This design was run with modified .lib files in place of the original ASAP7 PDK's. Gate delays, capacitances and power were changed (see the excerpt below), so these are not the results of the original ASAP7. The PDK's .lef, .gds and wire RC files are unchanged.

`src/rtl/data_trans_pkg.sv`:
```
// Shared types and width constants for the data_trans nibble/byte packer.
package data_trans_pkg;

  localparam int DATA_W = 8;
  localparam int NIB_W  = 4;

  typedef enum logic [0:0] {
    IDLE          = 1'b0,
    S_UNSENT_DATA = 1'b1
  } state_t;

endpackage

```
`src/rtl/data_trans.sv`:
```
// Packs a LSB-first stream of bytes and nibbles into contiguous output bytes.
// Optional `pending` output when DATA_TRANS_PENDING_EN is defined.
module data_trans
  import data_trans_pkg::*;
(
  input  logic              clk,
  input  logic              reset,
  input  logic              start,
  input  logic [DATA_W-1:0] data_in,
  input  logic              byt,
`ifdef DATA_TRANS_PENDING_EN
  output logic              pending,
`endif
  output logic [DATA_W-1:0] data_o,
  output logic              data_en
);

  state_t             state_cur;
  state_t             state_nxt;
  logic [NIB_W-1:0]   nib_q;
  logic [NIB_W-1:0]   nib_nxt;
  logic [DATA_W-1:0]  do_nxt;
  logic               en_nxt;

  always_ff @(posedge clk) begin
    if (reset) begin
      state_cur <= IDLE;
      nib_q     <= '0;
      data_o    <= '0;
      data_en   <= 1'b0;
    end else begin
      state_cur <= state_nxt;
      nib_q     <= nib_nxt;
      data_o    <= do_nxt;
      data_en   <= en_nxt;
    end
  end

  // Upper nibble of data_in is only read on byt=1 paths.
  always_comb begin
    state_nxt = state_cur;
    nib_nxt   = nib_q;
    do_nxt    = data_o;
    en_nxt    = 1'b0;
    if (start) begin
      unique case (state_cur)
        IDLE: begin
          if (byt) begin
            do_nxt = data_in;
            en_nxt = 1'b1;
          end else begin
            nib_nxt   = data_in[NIB_W-1:0];
            state_nxt = S_UNSENT_DATA;
          end
        end
        S_UNSENT_DATA: begin
          do_nxt = {data_in[NIB_W-1:0], nib_q};
          en_nxt = 1'b1;
          if (byt) begin
            nib_nxt = data_in[DATA_W-1:NIB_W];
          end else begin
            state_nxt = IDLE;
          end
        end
        default: state_nxt = IDLE;
      endcase
    end
  end

`ifdef DATA_TRANS_PENDING_EN
  always_ff @(posedge clk) begin
    if (reset) begin
      pending <= 1'b0;
    end else begin
      pending <= (state_nxt == S_UNSENT_DATA);
    end
  end
`endif

endmodule

```
`config.mk`:
```
export PLATFORM = asap7
export DESIGN_NAME = data_trans
export DESIGN_NICKNAME = d
export VERILOG_FILES = /design/src/rtl/data_trans_pkg.sv /design/src/rtl/data_trans.sv
export SDC_FILE = /design/constraint.sdc
export NUM_CORES = 1
export LEC_CHECK = 0
export BC_NLDM_LIB_FILES = /design/modified/asap7sc7p5t_AO_RVT_FF_nldm_211120.lib /design/modified/asap7sc7p5t_INVBUF_RVT_FF_nldm_220122.lib /design/modified/asap7sc7p5t_OA_RVT_FF_nldm_211120.lib /design/modified/asap7sc7p5t_SIMPLE_RVT_FF_nldm_211120.lib /design/modified/asap7sc7p5t_SEQ_RVT_FF_nldm_220123.lib
export BUFFER_PORTS_ARGS = -buffer_cell BUFx2_ASAP7_75t_R
export CAP_MARGIN = 0
export CELL_PAD_IN_SITES_DETAIL_PLACEMENT = 0
export CELL_PAD_IN_SITES_GLOBAL_PLACEMENT = 2
export CORE_MARGIN = 1
export CORE_UTILIZATION = 33
export CORNER = BC
export CTS_CLUSTER_SIZE = 40
export DETAILED_ROUTE_END_ITERATION = 12
export PLACE_DENSITY = 0.91
export SYNTH_ARGS = -nofsm -noshare
export SYNTH_HDL_FRONTEND = slang
export SYNTH_SLANG_ARGS = --single-unit
```
`constraint.sdc`:
```
# times in ps, capacitances in fF
create_clock -name clk -period 250 [get_ports clk]
set_input_delay 25 -clock clk [delete_from_list [all_inputs] [get_ports clk]]
set_output_delay 25 -clock clk [all_outputs]
set_load 2 [all_outputs]
```
`asap7_excerpts/config.mk`:
```
# From asap7/config.mk (excerpt)
# A value set with ?= is a default, which the design's own settings replace.
export DONT_USE_CELLS          = *x1p*_ASAP7* *xp*_ASAP7*
export DONT_USE_CELLS          += SDF* ICG*
export IO_PLACER_H             ?= M4
export IO_PLACER_V             ?= M5
export PLACE_DENSITY ?= 0.60
export MIN_ROUTING_LAYER       ?= M2
export MIN_CLK_ROUTING_LAYER   ?= M4
export MAX_ROUTING_LAYER       ?= M7
```
`asap7_excerpts/tech.lef`:
```
# From asap7/lef/asap7_tech_1x_201209.lef (excerpt)
LAYER M2
  TYPE ROUTING ;
  DIRECTION HORIZONTAL ;
  WIDTH 0.018 ;
  PITCH 0.045 0.036 ;
END M2
LAYER M3
  TYPE ROUTING ;
  DIRECTION VERTICAL ;
  PITCH 0.036 ;
  WIDTH 0.018 ;
END M3
LAYER M4
  TYPE ROUTING ;
  DIRECTION HORIZONTAL ;
  PITCH 0.048 ;
  WIDTH 0.024 ;
END M4
LAYER M5
  TYPE ROUTING ;
  DIRECTION VERTICAL ;
  PITCH 0.048 ;
  WIDTH 0.024 ;
END M5
LAYER M6
  TYPE ROUTING ;
  DIRECTION HORIZONTAL ;
  PITCH 0.064 ;
  WIDTH 0.032 ;
END M6
LAYER M7
  TYPE ROUTING ;
  DIRECTION VERTICAL ;
  PITCH 0.064 ;
  WIDTH 0.032 ;
  TYPE ROUTING ;
  DIRECTION VERTICAL ;
END M7
# From asap7/lef/asap7sc7p5t_28_R_1x_220121a.lef (excerpt)
SITE asap7sc7p5t
  CLASS CORE ;
  SIZE 0.054 BY 0.270 ;
END asap7sc7p5t
```
`asap7_excerpts/setRC.tcl`:
```
# From asap7/setRC.tcl (excerpt)
# Resistance in kohm and capacitance in fF, per um of wire. Final timing uses extracted values instead.
set_layer_rc -layer M2 -resistance 4.62311E-02 -capacitance 1.84542E-01
set_layer_rc -layer M3 -resistance 3.63251E-02 -capacitance 1.53955E-01
set_layer_rc -layer M4 -resistance 2.03083E-02 -capacitance 1.89434E-01
set_layer_rc -layer M5 -resistance 1.93005E-02 -capacitance 1.71593E-01
set_layer_rc -layer M6 -resistance 1.18619E-02 -capacitance 1.76146E-01
set_layer_rc -layer M7 -resistance 1.25311E-02 -capacitance 1.47030E-01
set_wire_rc -signal -resistance 3.23151E-02 -capacitance 1.73323E-01
set_wire_rc -clock -resistance 5.13971E-02 -capacitance 1.44549E-01
```
`asap7_excerpts/modified/cells.lib`:
```
/* Modified .lib (not the original ASAP7 values) */
/* Excerpt of the modified library that the flow read. Cells: for some kinds of gate, the type with
   the most total area after synthesis of the first run. Some cells of the worst setup path after
   layout of the first run are included. Delay tables are given for some arcs of that path, cut to
   the rows and columns near its slews and loads. Of an arc's conditions, only those that set its
   delay on the path are kept. The other tables are samples, cut to their first index points. All
   files have the units and conditions of the first. Other cells, attributes and tables are omitted.
   */
/* /design/modified/asap7sc7p5t_AO_RVT_FF_nldm_211120.lib (modified) */
library (asap7sc7p5t_AO_RVT_FF_nldm_211120) {
  delay_model : table_lookup;
  capacitive_load_unit (1,ff);
  leakage_power_unit : "1pW";
  time_unit : "1ps";
  voltage_unit : "1V";
  nom_voltage : 0.77;
  lu_table_template (delay_template_7x7_x1) {
    variable_1 : input_net_transition;
    variable_2 : total_output_net_capacitance;
  }
  cell (AO21x1_ASAP7_75t_R) {
    area : 0.08748;
    pin (Y) {
      direction : output;
      function : "(A1 * A2) + (B)";
      timing () {
        related_pin : "B";
        timing_sense : positive_unate;
        timing_type : combinational;
        when : "(!A1 * A2)";
        cell_fall (delay_template_7x7_x1) {
          index_1 ("5, 10, 20");
          index_2 ("0.72, 1.44");
          values ( \
            "26.525, 30.389", \
            "28.4982, 32.3652", \
            "32.1951, 36.1004" \
          );
        }
      }
    }
    pin (A1) {
      direction : input;
      capacitance : 0.824611;
      rise_capacitance : 0.824611;
      fall_capacitance : 0.813424;
    }
    pin (A2) {
      direction : input;
      capacitance : 0.84345;
      rise_capacitance : 0.84345;
      fall_capacitance : 0.843221;
    }
    pin (B) {
      direction : input;
      capacitance : 0.843836;
      rise_capacitance : 0.833668;
      fall_capacitance : 0.843836;
    }
  }
  cell (AOI211x1_ASAP7_75t_R) {
    area : 0.17496;
    leakage_power () {
      value : 59.2889;
    }
    pin (Y) {
      direction : output;
      function : "(!A1 * !B * !C) + (!A2 * !B * !C)";
    }
    pin (A1) {
      direction : input;
      capacitance : 1.21797;
      rise_capacitance : 1.20644;
      fall_capacitance : 1.21797;
    }
    pin (A2) {
      direction : input;
      capacitance : 1.32601;
      rise_capacitance : 1.30498;
      fall_capacitance : 1.32601;
    }
    pin (B) {
      direction : input;
      capacitance : 1.29685;
      rise_capacitance : 1.27515;
      fall_capacitance : 1.29685;
    }
    pin (C) {
      direction : input;
      capacitance : 1.40937;
      rise_capacitance : 1.40937;
      fall_capacitance : 1.40718;
    }
  }
}
/* /design/modified/asap7sc7p5t_INVBUF_RVT_FF_nldm_220122.lib (modified) */
library (asap7sc7p5t_INVBUF_RVT_FF_nldm_211120) {
  lu_table_template (delay_template_7x7_x1) {
    variable_1 : input_net_transition;
    variable_2 : total_output_net_capacitance;
  }
  cell (BUFx6f_ASAP7_75t_R) {
    area : 0.1458;
    leakage_power () {
      value : 386.176;
    }
    pin (Y) {
      direction : output;
      function : "A";
      timing () {
        related_pin : "A";
        timing_sense : positive_unate;
        timing_type : combinational;
        cell_fall (delay_template_7x7_x1) {
          index_1 ("40, 80, 160");
          index_2 ("11.52, 23.04");
          values ( \
            "44.7498, 53.4688", \
            "56.2906, 65.3147", \
            "72.3508, 81.7578" \
          );
        }
      }
    }
    pin (A) {
      direction : input;
      capacitance : 1.71978;
      rise_capacitance : 1.71978;
      fall_capacitance : 1.71521;
    }
  }
  cell (INVx1_ASAP7_75t_R) {
    area : 0.04374;
    leakage_power () {
      value : 34.5732;
    }
    pin (Y) {
      direction : output;
      function : "!A";
      timing () {
        related_pin : "A";
        timing_sense : negative_unate;
        timing_type : combinational;
        cell_rise (delay_template_7x7_x1) {
          index_1 ("5, 10, 20");
          index_2 ("0.72, 1.44, 2.88");
          values ( \
            "5.25102, 7.24765, 11.1574", \
            "6.74533, 8.94786, 12.84", \
            "8.86007, 11.7857, 16.3958" \
          );
        }
      }
    }
    pin (A) {
      direction : input;
      capacitance : 0.758925;
      rise_capacitance : 0.758883;
      fall_capacitance : 0.758925;
    }
  }
}
/* /design/modified/asap7sc7p5t_OA_RVT_FF_nldm_211120.lib (modified) */
library (asap7sc7p5t_OA_RVT_FF_nldm_211120) {
  lu_table_template (delay_template_7x7_x1) {
    variable_1 : input_net_transition;
    variable_2 : total_output_net_capacitance;
  }
  power_lut_template (power_template_7x7_x1) {
    variable_1 : input_transition_time;
    variable_2 : total_output_net_capacitance;
  }
  cell (OA211x2_ASAP7_75t_R) {
    area : 0.11664;
    leakage_power () {
      value : 136.239;
    }
    pin (Y) {
      direction : output;
      function : "(A1 * B * C) + (A2 * B * C)";
      timing () {
        related_pin : "A2";
        timing_sense : positive_unate;
        timing_type : combinational;
        cell_fall (delay_template_7x7_x1) {
          index_1 ("10, 20");
          index_2 ("1.44, 2.88, 5.76");
          values ( \
            "23.5575, 26.3436, 30.8953", \
            "26.6167, 29.4031, 33.9049" \
          );
        }
      }
      internal_power () {
        related_pin : "C";
        when : "(!A1 * A2 * B)";
        rise_power (power_template_7x7_x1) {
          index_1 ("5, 10, 20");
          index_2 ("1.44, 2.88, 5.76");
          values ( \
            "0.350713, 0.359881, 0.373993", \
            "0.347461, 0.356319, 0.370552", \
            "0.343424, 0.350907, 0.355272" \
          );
        }
      }
    }
    pin (A1) {
      direction : input;
      capacitance : 0.600694;
      rise_capacitance : 0.595669;
      fall_capacitance : 0.600694;
    }
    pin (A2) {
      direction : input;
      capacitance : 0.633165;
      rise_capacitance : 0.632774;
      fall_capacitance : 0.633165;
    }
    pin (B) {
      direction : input;
      capacitance : 0.485089;
      rise_capacitance : 0.485089;
      fall_capacitance : 0.477623;
    }
    pin (C) {
      direction : input;
      capacitance : 0.49646;
      rise_capacitance : 0.49646;
      fall_capacitance : 0.487448;
    }
  }
}
/* /design/modified/asap7sc7p5t_SIMPLE_RVT_FF_nldm_211120.lib (modified) */
library (asap7sc7p5t_SIMPLE_RVT_FF_nldm_250407) {
  lu_table_template (delay_template_7x7) {
    variable_1 : input_net_transition;
    variable_2 : total_output_net_capacitance;
  }
  power_lut_template (power_template_7x7) {
    variable_1 : input_transition_time;
    variable_2 : total_output_net_capacitance;
  }
  cell (AND2x2_ASAP7_75t_R) {
    area : 0.08748;
    cell_leakage_power : 116.979;
    leakage_power () {
      value : 116.979;
    }
    pin (Y) {
      direction : output;
      function : "(A * B)";
      timing () {
        related_pin : "A";
        timing_sense : positive_unate;
        timing_type : combinational;
        cell_fall (delay_template_7x7) {
          index_1 ("10, 20, 40");
          index_2 ("1.44, 2.88, 5.76");
          values ( \
            "27.538, 31.306, 37.7185", \
            "33.0922, 36.8621, 43.2814", \
            "41.8863, 45.8225, 52.3816" \
          );
        }
      }
    }
    pin (A) {
      direction : input;
      capacitance : 0.695598;
      rise_capacitance : 0.695598;
      fall_capacitance : 0.68171;
    }
    pin (B) {
      direction : input;
      capacitance : 0.709724;
      rise_capacitance : 0.708651;
      fall_capacitance : 0.709724;
    }
  }
  cell (NAND2x1_ASAP7_75t_R) {
    area : 0.08748;
    cell_leakage_power : 93.4692;
    leakage_power () {
      value : 93.4692;
    }
    pin (Y) {
      direction : output;
      function : "(!A) + (!B)";
      timing () {
        related_pin : "A";
        timing_sense : negative_unate;
        timing_type : combinational;
        cell_rise (delay_template_7x7) {
          index_1 ("5, 10, 20");
          index_2 ("0.72, 1.44, 2.88");
          values ( \
            "9.53858, 12.0014, 16.7886", \
            "11.5546, 14.0321, 18.852", \
            "15.122, 18.0698, 23.0797" \
          );
        }
      }
      internal_power () {
        related_pin : "B";
        rise_power (power_template_7x7) {
          index_1 ("5, 10, 20");
          index_2 ("0.72, 1.44");
          values ( \
            "0.31597, 0.345458", \
            "0.288184, 0.313767", \
            "0.27836, 0.293665" \
          );
        }
      }
    }
    pin (A) {
      direction : input;
      capacitance : 1.0574;
      rise_capacitance : 1.0574;
      fall_capacitance : 1.0244;
    }
    pin (B) {
      direction : input;
      capacitance : 1.05894;
      rise_capacitance : 1.05736;
      fall_capacitance : 1.05894;
    }
  }
  cell (OR3x1_ASAP7_75t_R) {
    area : 0.08748;
    cell_leakage_power : 147.07;
    leakage_power () {
      value : 147.07;
    }
    pin (Y) {
      direction : output;
      function : "(A) + (B) + (C)";
      timing () {
        related_pin : "A";
        timing_sense : positive_unate;
        timing_type : combinational;
        cell_rise (delay_template_7x7) {
          index_1 ("5, 10");
          index_2 ("0.72, 1.44, 2.88");
          values ( \
            "12.1823, 14.7206, 19.4783", \
            "13.8985, 16.44, 21.2068" \
          );
        }
      }
    }
    pin (A) {
      direction : input;
      capacitance : 0.588326;
      rise_capacitance : 0.588326;
      fall_capacitance : 0.58722;
    }
    pin (B) {
      direction : input;
      capacitance : 0.551868;
      rise_capacitance : 0.541314;
      fall_capacitance : 0.551868;
    }
    pin (C) {
      direction : input;
      capacitance : 0.581641;
      rise_capacitance : 0.569847;
      fall_capacitance : 0.581641;
    }
  }
  cell (XOR2x2_ASAP7_75t_R) {
    area : 0.16038;
    cell_leakage_power : 184.532;
    leakage_power () {
      value : 184.532;
    }
    pin (Y) {
      direction : output;
      function : "(A * !B) + (!A * B)";
      timing () {
        related_pin : "A";
        timing_sense : non_unate;
        timing_type : combinational;
        cell_rise (delay_template_7x7) {
          index_1 ("5, 10");
          index_2 ("1.44, 2.88");
          values ( \
            "28.3998, 31.5782", \
            "30.2038, 33.3873" \
          );
        }
      }
    }
    pin (A) {
      direction : input;
      capacitance : 1.33441;
      rise_capacitance : 1.23108;
      fall_capacitance : 1.33441;
    }
    pin (B) {
      direction : input;
      capacitance : 1.44953;
      rise_capacitance : 1.44953;
      fall_capacitance : 1.44077;
    }
  }
}
/* /design/modified/asap7sc7p5t_SEQ_RVT_FF_nldm_220123.lib (modified) */
library (asap7sc7p5t_SEQ_RVT_FF_nldm_220123) {
  lu_table_template (delay_template_7x7) {
    variable_1 : input_net_transition;
    variable_2 : total_output_net_capacitance;
  }
  power_lut_template (passive_power_template_7x1) {
    variable_1 : input_transition_time;
  }
  cell (DFFHQNx1_ASAP7_75t_R) {
    area : 0.2916;
    leakage_power () {
      value : 197.414;
    }
    pin (QN) {
      direction : output;
      function : "IQN";
      timing () {
        related_pin : "CLK";
        timing_sense : non_unate;
        timing_type : rising_edge;
        cell_fall (delay_template_7x7) {
          index_1 ("20, 40, 80");
          index_2 ("5.76, 11.52");
          values ( \
            "53.5735, 68.0708", \
            "57.4148, 71.9019", \
            "62.4898, 76.9611" \
          );
        }
      }
    }
    pin (CLK) {
      direction : input;
      capacitance : 0.615972;
      rise_capacitance : 0.61059;
      fall_capacitance : 0.615972;
      internal_power () {
        when : "(!D * !QN)";
        fall_power (passive_power_template_7x1) {
          index_1 ("5, 10, 20");
          values ( \
            "0.868626, 0.861615, 0.855374" \
          );
        }
      }
    }
    pin (D) {
      direction : input;
      capacitance : 0.733193;
      rise_capacitance : 0.733193;
      fall_capacitance : 0.730722;
    }
    ff (IQN,IQNN) {
      clocked_on : "CLK";
      next_state : "!D";
    }
  }
}
```
Results with the modified .lib:
# Cells and area after synthesis of the first run, for the excerpt's cell types
[synth_cell_usage]
columns = ["cell_type", "count", "area_um2"]
rows = [
  ["DFFHQNx1", 14, 4.082],
  ["OA211x2", 12, 1.400],
  ["NAND2x1", 12, 1.050],
  ["AOI211x1", 4, 0.700],
  ["INVx1", 15, 0.656],
  ["AND2x2", 5, 0.437],
  ["AO21x1", 4, 0.350],
  ["BUFx6f", 2, 0.292],
  ["XOR2x2", 1, 0.160],
  ["OR3x1", 1, 0.087],
  ["types not in the excerpt (6)", 11, 1.356],
  ["all cells", 81, 10.570],
]

# Cell delays on the worst setup path of the routed design of the first run
# Loads are pin plus wire capacitance. Wire resistance can move a delay away from a plain table lookup.
[layout_path_start]
kind = "reg-to-reg"
launch_clk_at_ps = 60.8
[layout_arcs]
columns = ["cell_type", "pins", "edge_in_out", "wire_delay_in_ps", "input_slew_ps", "fanout", "load_cap_fF", "cell_delay_ps", "t_out_ps"]
rows = [
  ["DFFHQNx1", "CLK->QN", "rise->fall", 0.0, 37.6, 5, 6.83, 59.5, 120.3],
  ["BUFx6f", "A->Y", "fall->fall", 0.1, 43.8, 16, 16.20, 48.4, 168.8],
  ["AND2x2", "A->Y", "fall->fall", 1.9, 34.4, 1, 0.90, 38.0, 208.7],
  ["AO21x1", "B->Y", "fall->fall", 0.1, 11.2, 1, 0.84, 29.6, 238.3],
  ["OA211x2", "A2->Y", "fall->fall", 0.1, 14.3, 1, 0.79, 23.6, 262.0],
]
[layout_capture]
arrival_ps = 262.0
t_required_ps = 309.7
slack_ps = 47.7

Results with the modified .lib:
==> results of run 1 <==
-- worst max-delay path, delay by kind of cell (launching register included) --
kind	cells	cell delay, ps
AOI/OAI and AO/OA	2	53
buffers and inverters	1	48
DFF	1	59
and+or+nand+nor	1	38
-- Yosys cell counts --
cell and count:
BUFx12f_ASAP7_75t_R 1, AND2x2_ASAP7_75t_R 5, INVx1_ASAP7_75t_R 15, OR3x1_ASAP7_75t_R 1, DFFHQNx1_ASAP7_75t_R 14, BUFx6f_ASAP7_75t_R 2
INVx2_ASAP7_75t_R 1, AND3x1_ASAP7_75t_R 1, XOR2x2_ASAP7_75t_R 1, OAI21x1_ASAP7_75t_R 6, NAND2x2_ASAP7_75t_R 1, OA211x2_ASAP7_75t_R 12
NAND2x1_ASAP7_75t_R 12, AO21x1_ASAP7_75t_R 4, OA21x2_ASAP7_75t_R 1, AOI211x1_ASAP7_75t_R 4
-- stage by stage --
stage / power [mW] / area (sq um) / util [%] / hold slack [ps] / std cells
after CTS: 0.233 / 13.3 / 43.7 / 6.07 / 144
after global placement: 0.176 / 12.8 / 42.2 / 53.0 / 139
after global routing: 0.239 / 13.3 / 43.7 / 4.18 / 144
after detailed placement: 0.176 / 12.8 / 42.2 / 52.8 / 139
after floorplan: 0.165 / 10.6 / - / 24.3 / 81
final: 0.231 / 13.3 / 43.7 / 6.96 / 144
-- power by group --
group	leakage (nW)	internal (mW)	switching [mW]
Clock	0.418	0.0264	0.0325
Sequential	2.96	0.111	0.00573
Combinational	6.09	0.0282	0.0271
Total	9.47	0.166	0.0654
-- flip-flops by register name, summed over array words and instances, names as in the netlist --
signal,cells
data_en,1
data_o,8
nib_q,4
state_cur,1
-- metal layers --
layer	wire length [um]	share of wire (%)	vias up	track usage, %
M7	0	0	-	0
M3	73	42	34	6.86
M1	-	-	314	-
M4	18	10	11	2.05
M5	8	4.6	0	1.88
M6	0	0	0	0
M2	74	42	364	8.99
-- final timing paths --
path	endpoint	cells after the start
max reg2reg	data_o[5]	4
max	data_o[5]	4
min reg2reg	data_o[3]	1
min	nib_q[3]	4
-- logic make-up after synthesis --
family / share of synthesized area, %
AOI/OAI and AO/OA: 30.8
and+or+nand+nor: 17.1
DFF: 38.6
xor gates and xnor gates: 1.52
buffers and inverters: 12.0
-- cell type report --
class	instances	area, sq um	area share, %
multi-input combinational	48	5.22	39.4
sequential	14	4.08	30.8
tap	40	1.17	8.80
timing repair buffer	22	1.68	12.7
inverter	16	0.714	5.39
clock buffer	4	0.394	2.97
==> impl_summary.log, run 1 <==
[metrics] status: finished, final reports clean
[metrics] worst stage delay on the critical path: approximately 60 ps
[metrics] routed length per placed instance: roughly 1.2 um
[metrics] final setup TNS: 0 ps
[metrics] most frequent cells in the layout: BUFx2_ASAP7_75t_R (24), INVx1_ASAP7_75t_R (15), DFFHQNx1_ASAP7_75t_R (14)
[metrics] Max Fclk: just under 5000 MHz
[metrics] die extent in y: about 7.7 um
[metrics] top area cells in the synthesized netlist: DFFHQNx1_ASAP7_75t_R (39%), OA211x2_ASAP7_75t_R (13%), NAND2x1_ASAP7_75t_R (9.9%)
[metrics] unrepaired setup endpoints after global routing: no
[metrics] x dimension of the die: between 7 and 8 um
[metrics] arrival time worst endpoint: between 200 and 300 ps
[metrics] routability congestion estimate from global placement: 0.471
[metrics] remaining global-route overflow: 0
[metrics] share of layout cells above drive strength 1: a little under half
[metrics] worst supply voltage drop on vdd: 5.63 mV
[metrics] critical path, cell by cell: BUFx6f -> AND2x2 -> AO21x1 -> OA211x2
[metrics] count of instances resized after the clock tree is built: 0
[metrics] largest fanout on the critical path: 16
[metrics] Worst Tran Pin Value: between 80 and 90 ps
[metrics] count of boundary I/O pins: 21
[metrics] wire length of the first global-routing pass: ~300 um
[metrics] Final nets: 117
[metrics] final wirelength: roughly 180 um
[metrics] GRT Util Overall: under 10%
[metrics] final clock skew: 4.07 ps
[metrics] library cells used by synthesis: 16
[metrics] average cell area after synthesis: about 0.13 sq um
[metrics] Synth area leader: DFFHQNx1_ASAP7_75t_R
[metrics] cell type of the slowest stage on the worst timing path: DFFHQNx1_ASAP7_75t_R
[metrics] number of warnings printed during yosys synthesis: 1
[metrics] Net Count, Synth: slightly above 90
[metrics] # Max-Cap Violations: 0
[metrics] number of hold-slack violations in the final timing report: 0
[metrics] number of buffers inserted for hold repair after clock tree synthesis: 1
[metrics] total number of vias: approximately 720
[metrics] clock-pin slew reported for the worst setup and hold paths after clock tree synthesis: around 38 ps
[metrics] Cell Pwr Density: about 17000 nW/um^2
[metrics] Hold Startpoint: data_in[7]
[metrics] post-DR vias/cell: about 5.0
[metrics] pre-CTS worst setup slack: just under 50 ps
[metrics] share of the yosys chip area belonging to registers: 38.6%
[metrics] initial core utilization: 34.9%
[metrics] synthesized cell area: around 11 sq um
[metrics] number of diodes added for antenna fixing: 0
[metrics] post-synthesis sequential element count: 14
[metrics] largest buffer count on any clock path: 2
[metrics] class of the most critical setup path: flop to flop
[metrics] Hold WC Path Type: input pin to flop
[metrics] count of input and output buffers: 20
[metrics] fraction of post-synthesis cell area in the top cell type by area: ~39%
[metrics] Critical Path End Type: flop
[metrics] cell at the root of the clock tree: BUFx2_ASAP7_75t_R
[metrics] Post-Synthesis Cells: 81
[metrics] count of TritonRoute iterations in the first routing pass: 2
[metrics] crit path launch: state_cur
[metrics] Detail Route Antenna Nets: 0
[metrics] most common cell after layout, fill and taps aside: BUFx2_ASAP7_75t_R
[metrics] # clock sinks: 14
[metrics] area inside the core boundary: just over 30 sq um
[metrics] pin count of the biggest net entering global routing: 17
[metrics] shortest clock period the worst path allows after layout: slightly above 200 ps
[metrics] total CTS buffers: 3
[metrics] DR iter-0 viols: 13
[metrics] number of remaining DRC errors: 0
[metrics] final setup violating endpoints: 0
[metrics] full die area: slightly below 60 sq um
[metrics] half-perimeter wire length of the detailed placement result: 137 um
[metrics] TritonCTS clock tree: built
[metrics] number of filler instances in the final layout: 173
[metrics] reg2reg setup slack: around 48 ps
[metrics] ratio of final minimum period to clock period: between 80% and 90%
[metrics] H-Tree Depth: 1
[metrics] area overhead of the layout relative to synthesis: 25.4%
[metrics] WP data required: around 310 ps
[metrics] std cell rows: 20
[metrics] worst-skew pair later-pin latency: roughly 60 ps
[metrics] max-slew violation count: 0
[metrics] launch point of the worst reg-to-reg path: state_cur
[metrics] worst rel slew slack: 72.4%
[metrics] number of global-route vias before repair: approximately 700
[metrics] crit path launch type: flop
[metrics] fin worst setup slack: ~48 ps
[metrics] reported leakage power: 9.47 nW
[metrics] post-CTS setup buffer count: 0
No activity file was read; power rests on OpenSTA's default activity.
==> run 2, diff against run 1 <==
CORE_UTILIZATION = 29   (was 33)
PLACE_DENSITY = 0.86   (was 0.91)
clock period = 170 ps   (was 250 ps; I/O delays follow)
Results with the modified .lib:
==> impl_summary.log, run 2 (synthesis gave the netlist of run 1 again) <==
[metrics] share of layout cells above drive strength 1: about half
[metrics] fin worst setup slack: -16.8 ps
[metrics] M4 GRT Util: less than 1%
[metrics] launch point of the worst reg-to-reg path: state_cur
[metrics] shortest clock period the worst path allows after layout: 187 ps
[metrics] remaining global-route overflow: 0
[metrics] number of remaining DRC errors: 0
[metrics] WP data required: ~220 ps
[metrics] register containing the most flip-flops in the final layout: data_o
[metrics] routed length per placed instance: about 1.2 um
[metrics] reported leakage power: between 10 and 15 nW
[metrics] Max Fclk: between 5000 and 6000 MHz
[metrics] final setup TNS: -106 ps
[metrics] # Max-Cap Violations: 0
[metrics] worst supply voltage drop on vdd: about 4.4 mV
[metrics] number of diodes added for antenna fixing: 0
[metrics] DR iter-0 viols: 6
[metrics] cell at the root of the clock tree: BUFx2_ASAP7_75t_R
[metrics] final wirelength: 182 um
[metrics] Cell Pwr Density: about 25000 nW/um^2
[metrics] initial core utilization: between 20 and 30%
[metrics] area overhead of the layout relative to synthesis: 34.4%
[metrics] Worst Tran Pin Value: 86.1 ps
[metrics] post-CTS setup buffer count: 0
[metrics] final setup violating endpoints: 10
[metrics] crit path launch type: flop
[metrics] # clock sinks: 14
[metrics] count of input and output buffers: 20
[metrics] M2 usage in global routing: 7.86%
[metrics] ratio of final minimum period to clock period: 110%
[metrics] Final nets: 127
[metrics] number of stages on the worst hold path: 3
[metrics] worst flop-to-flop path endpoint: nib_q[3]
[metrics] M3 capacity usage during global routing: under 10%
[metrics] reg2reg setup slack: -17 ps
[metrics] status: finished, violations left
[metrics] most common cell after layout, fill and taps aside: BUFx2_ASAP7_75t_R
[metrics] final clock skew: around 4.3 ps
[metrics] worst-skew pair later-pin latency: about 62 ps
[metrics] clock-pin slew reported for the worst setup and hold paths after clock tree synthesis: about 38 ps
[metrics] Hold Startpoint: byt
[metrics] Hold WC Path Type: input pin to flop
[metrics] Min-Delay Endpoint: state_cur
[metrics] largest buffer count on any clock path: 2
[metrics] GRT Max-Usage Layer: M2
[metrics] half-perimeter wire length of the detailed placement result: around 150 um
[metrics] total number of vias: between 700 and 800
[metrics] Worst Hold Slack: -0.532 ps
[metrics] die extent in y: roughly 8 um
[metrics] flip-flop count of the largest register after layout: 8
[metrics] Detail Route Antenna Nets: 0
[metrics] class of the most critical setup path: flop to flop
[metrics] H-Tree Depth: 1
[metrics] Critical Path End Type: flop
[metrics] max-slew violation count: 0
[metrics] violations in the final reports: negative hold slack, negative setup slack
[metrics] worst r2r path cells: 5
[metrics] GRT Util Overall: 3.78%
[metrics] worst rel slew slack: about three quarters
[metrics] std cell rows: 22
[metrics] wire length of the first global-routing pass: between 300 and 400 um
[metrics] unrepaired setup endpoints after global routing: yes
[metrics] most frequent cells in the layout: BUFx2_ASAP7_75t_R (28), INVx1_ASAP7_75t_R (15), DFFHQNx1_ASAP7_75t_R (13)
[metrics] routability congestion estimate from global placement: 0.461
[metrics] count of TritonRoute iterations in the first routing pass: 2
[metrics] arrival time worst endpoint: 240 ps
[metrics] area inside the core boundary: 35.6 sq um
[metrics] post-DR vias/cell: roughly 4.9
[metrics] largest fanout on the critical path: 8
[metrics] pin count of the biggest net entering global routing: 13
[metrics] TritonCTS clock tree: built
[metrics] x dimension of the die: around 8 um
[metrics] count of boundary I/O pins: 21
[metrics] Largest regs: data_o (8), nib_q (4)
[metrics] number of hold-slack violations in the final timing report: 1
[metrics] full die area: roughly 65 sq um
[metrics] number of global-route vias before repair: about 830
[metrics] pre-CTS worst setup slack: -17.3 ps
[metrics] total CTS buffers: 3
## run 2: how the worst max path moves through the flow
stage	startpoint	endpoint	slack [ps]	cells after the start
5_1_grt	state_cur	nib_q[0]	-20	5
2_1_floorplan	state_cur	nib_q[0]	-8	5
4_1_cts	state_cur	nib_q[0]	-17	5
3_3_place_gp	state_cur	nib_q[3]	-15	5
3_5_place_dp	state_cur	nib_q[3]	-17	5
6_report	state_cur	nib_q[3]	-17	5
## run 2: power breakdown
group	internal, mW	switching (mW)
logic	0.0461	0.0423
registers	0.164	0.00833
clock network	0.0389	0.0496
total	0.249	0.100
## run 2: final cells by class
class,count,area (sq um)
inverter,16,0.714
sequential,14,4.10
fill,201,21.4
timing repair buffer,32,2.49
multi-input combinational,48,5.22
tap,44,1.28
clock buffer,4,0.394
## run 2: stage by stage
step	total power [mW]	std cells	utilization, %	instance area (sq um)
2_1_floorplan	0.243	81	-	10.6
3_3_place_gp	0.263	149	37.7	13.4
3_5_place_dp	0.264	149	37.7	13.4
4_1_cts	0.349	158	39.9	14.2
5_1_grt	0.357	158	39.9	14.2
6_report	0.349	158	39.9	14.2
## run 2: metal layers
layer | vias to the layer above | wire length [um]
M7 | - | 0
M6 | 0 | 0
M5 | 0 | 15
M4 | 14 | 7
M3 | 29 | 78
M2 | 397 | 81
M1 | 334 | -
## run 2: critical path, stage by stage (launching register included)
cell                  delay [ps]
DFFHQNx2_ASAP7_75t_R          56
BUFx6f_ASAP7_75t_R            36
XOR2x2_ASAP7_75t_R            34
NAND2x2_ASAP7_75t_R           16
NAND2x1_ASAP7_75t_R           14
OA211x2_ASAP7_75t_R           21
## run 2: what timing repair did
item / in CTS / in global routing
resized for setup: 1 / 0
hold endpoints to repair: 8 / 0
pin swaps: 2 / 0
hold buffers: 5 / 0
endpoints found under the setup margin: 13 / 12
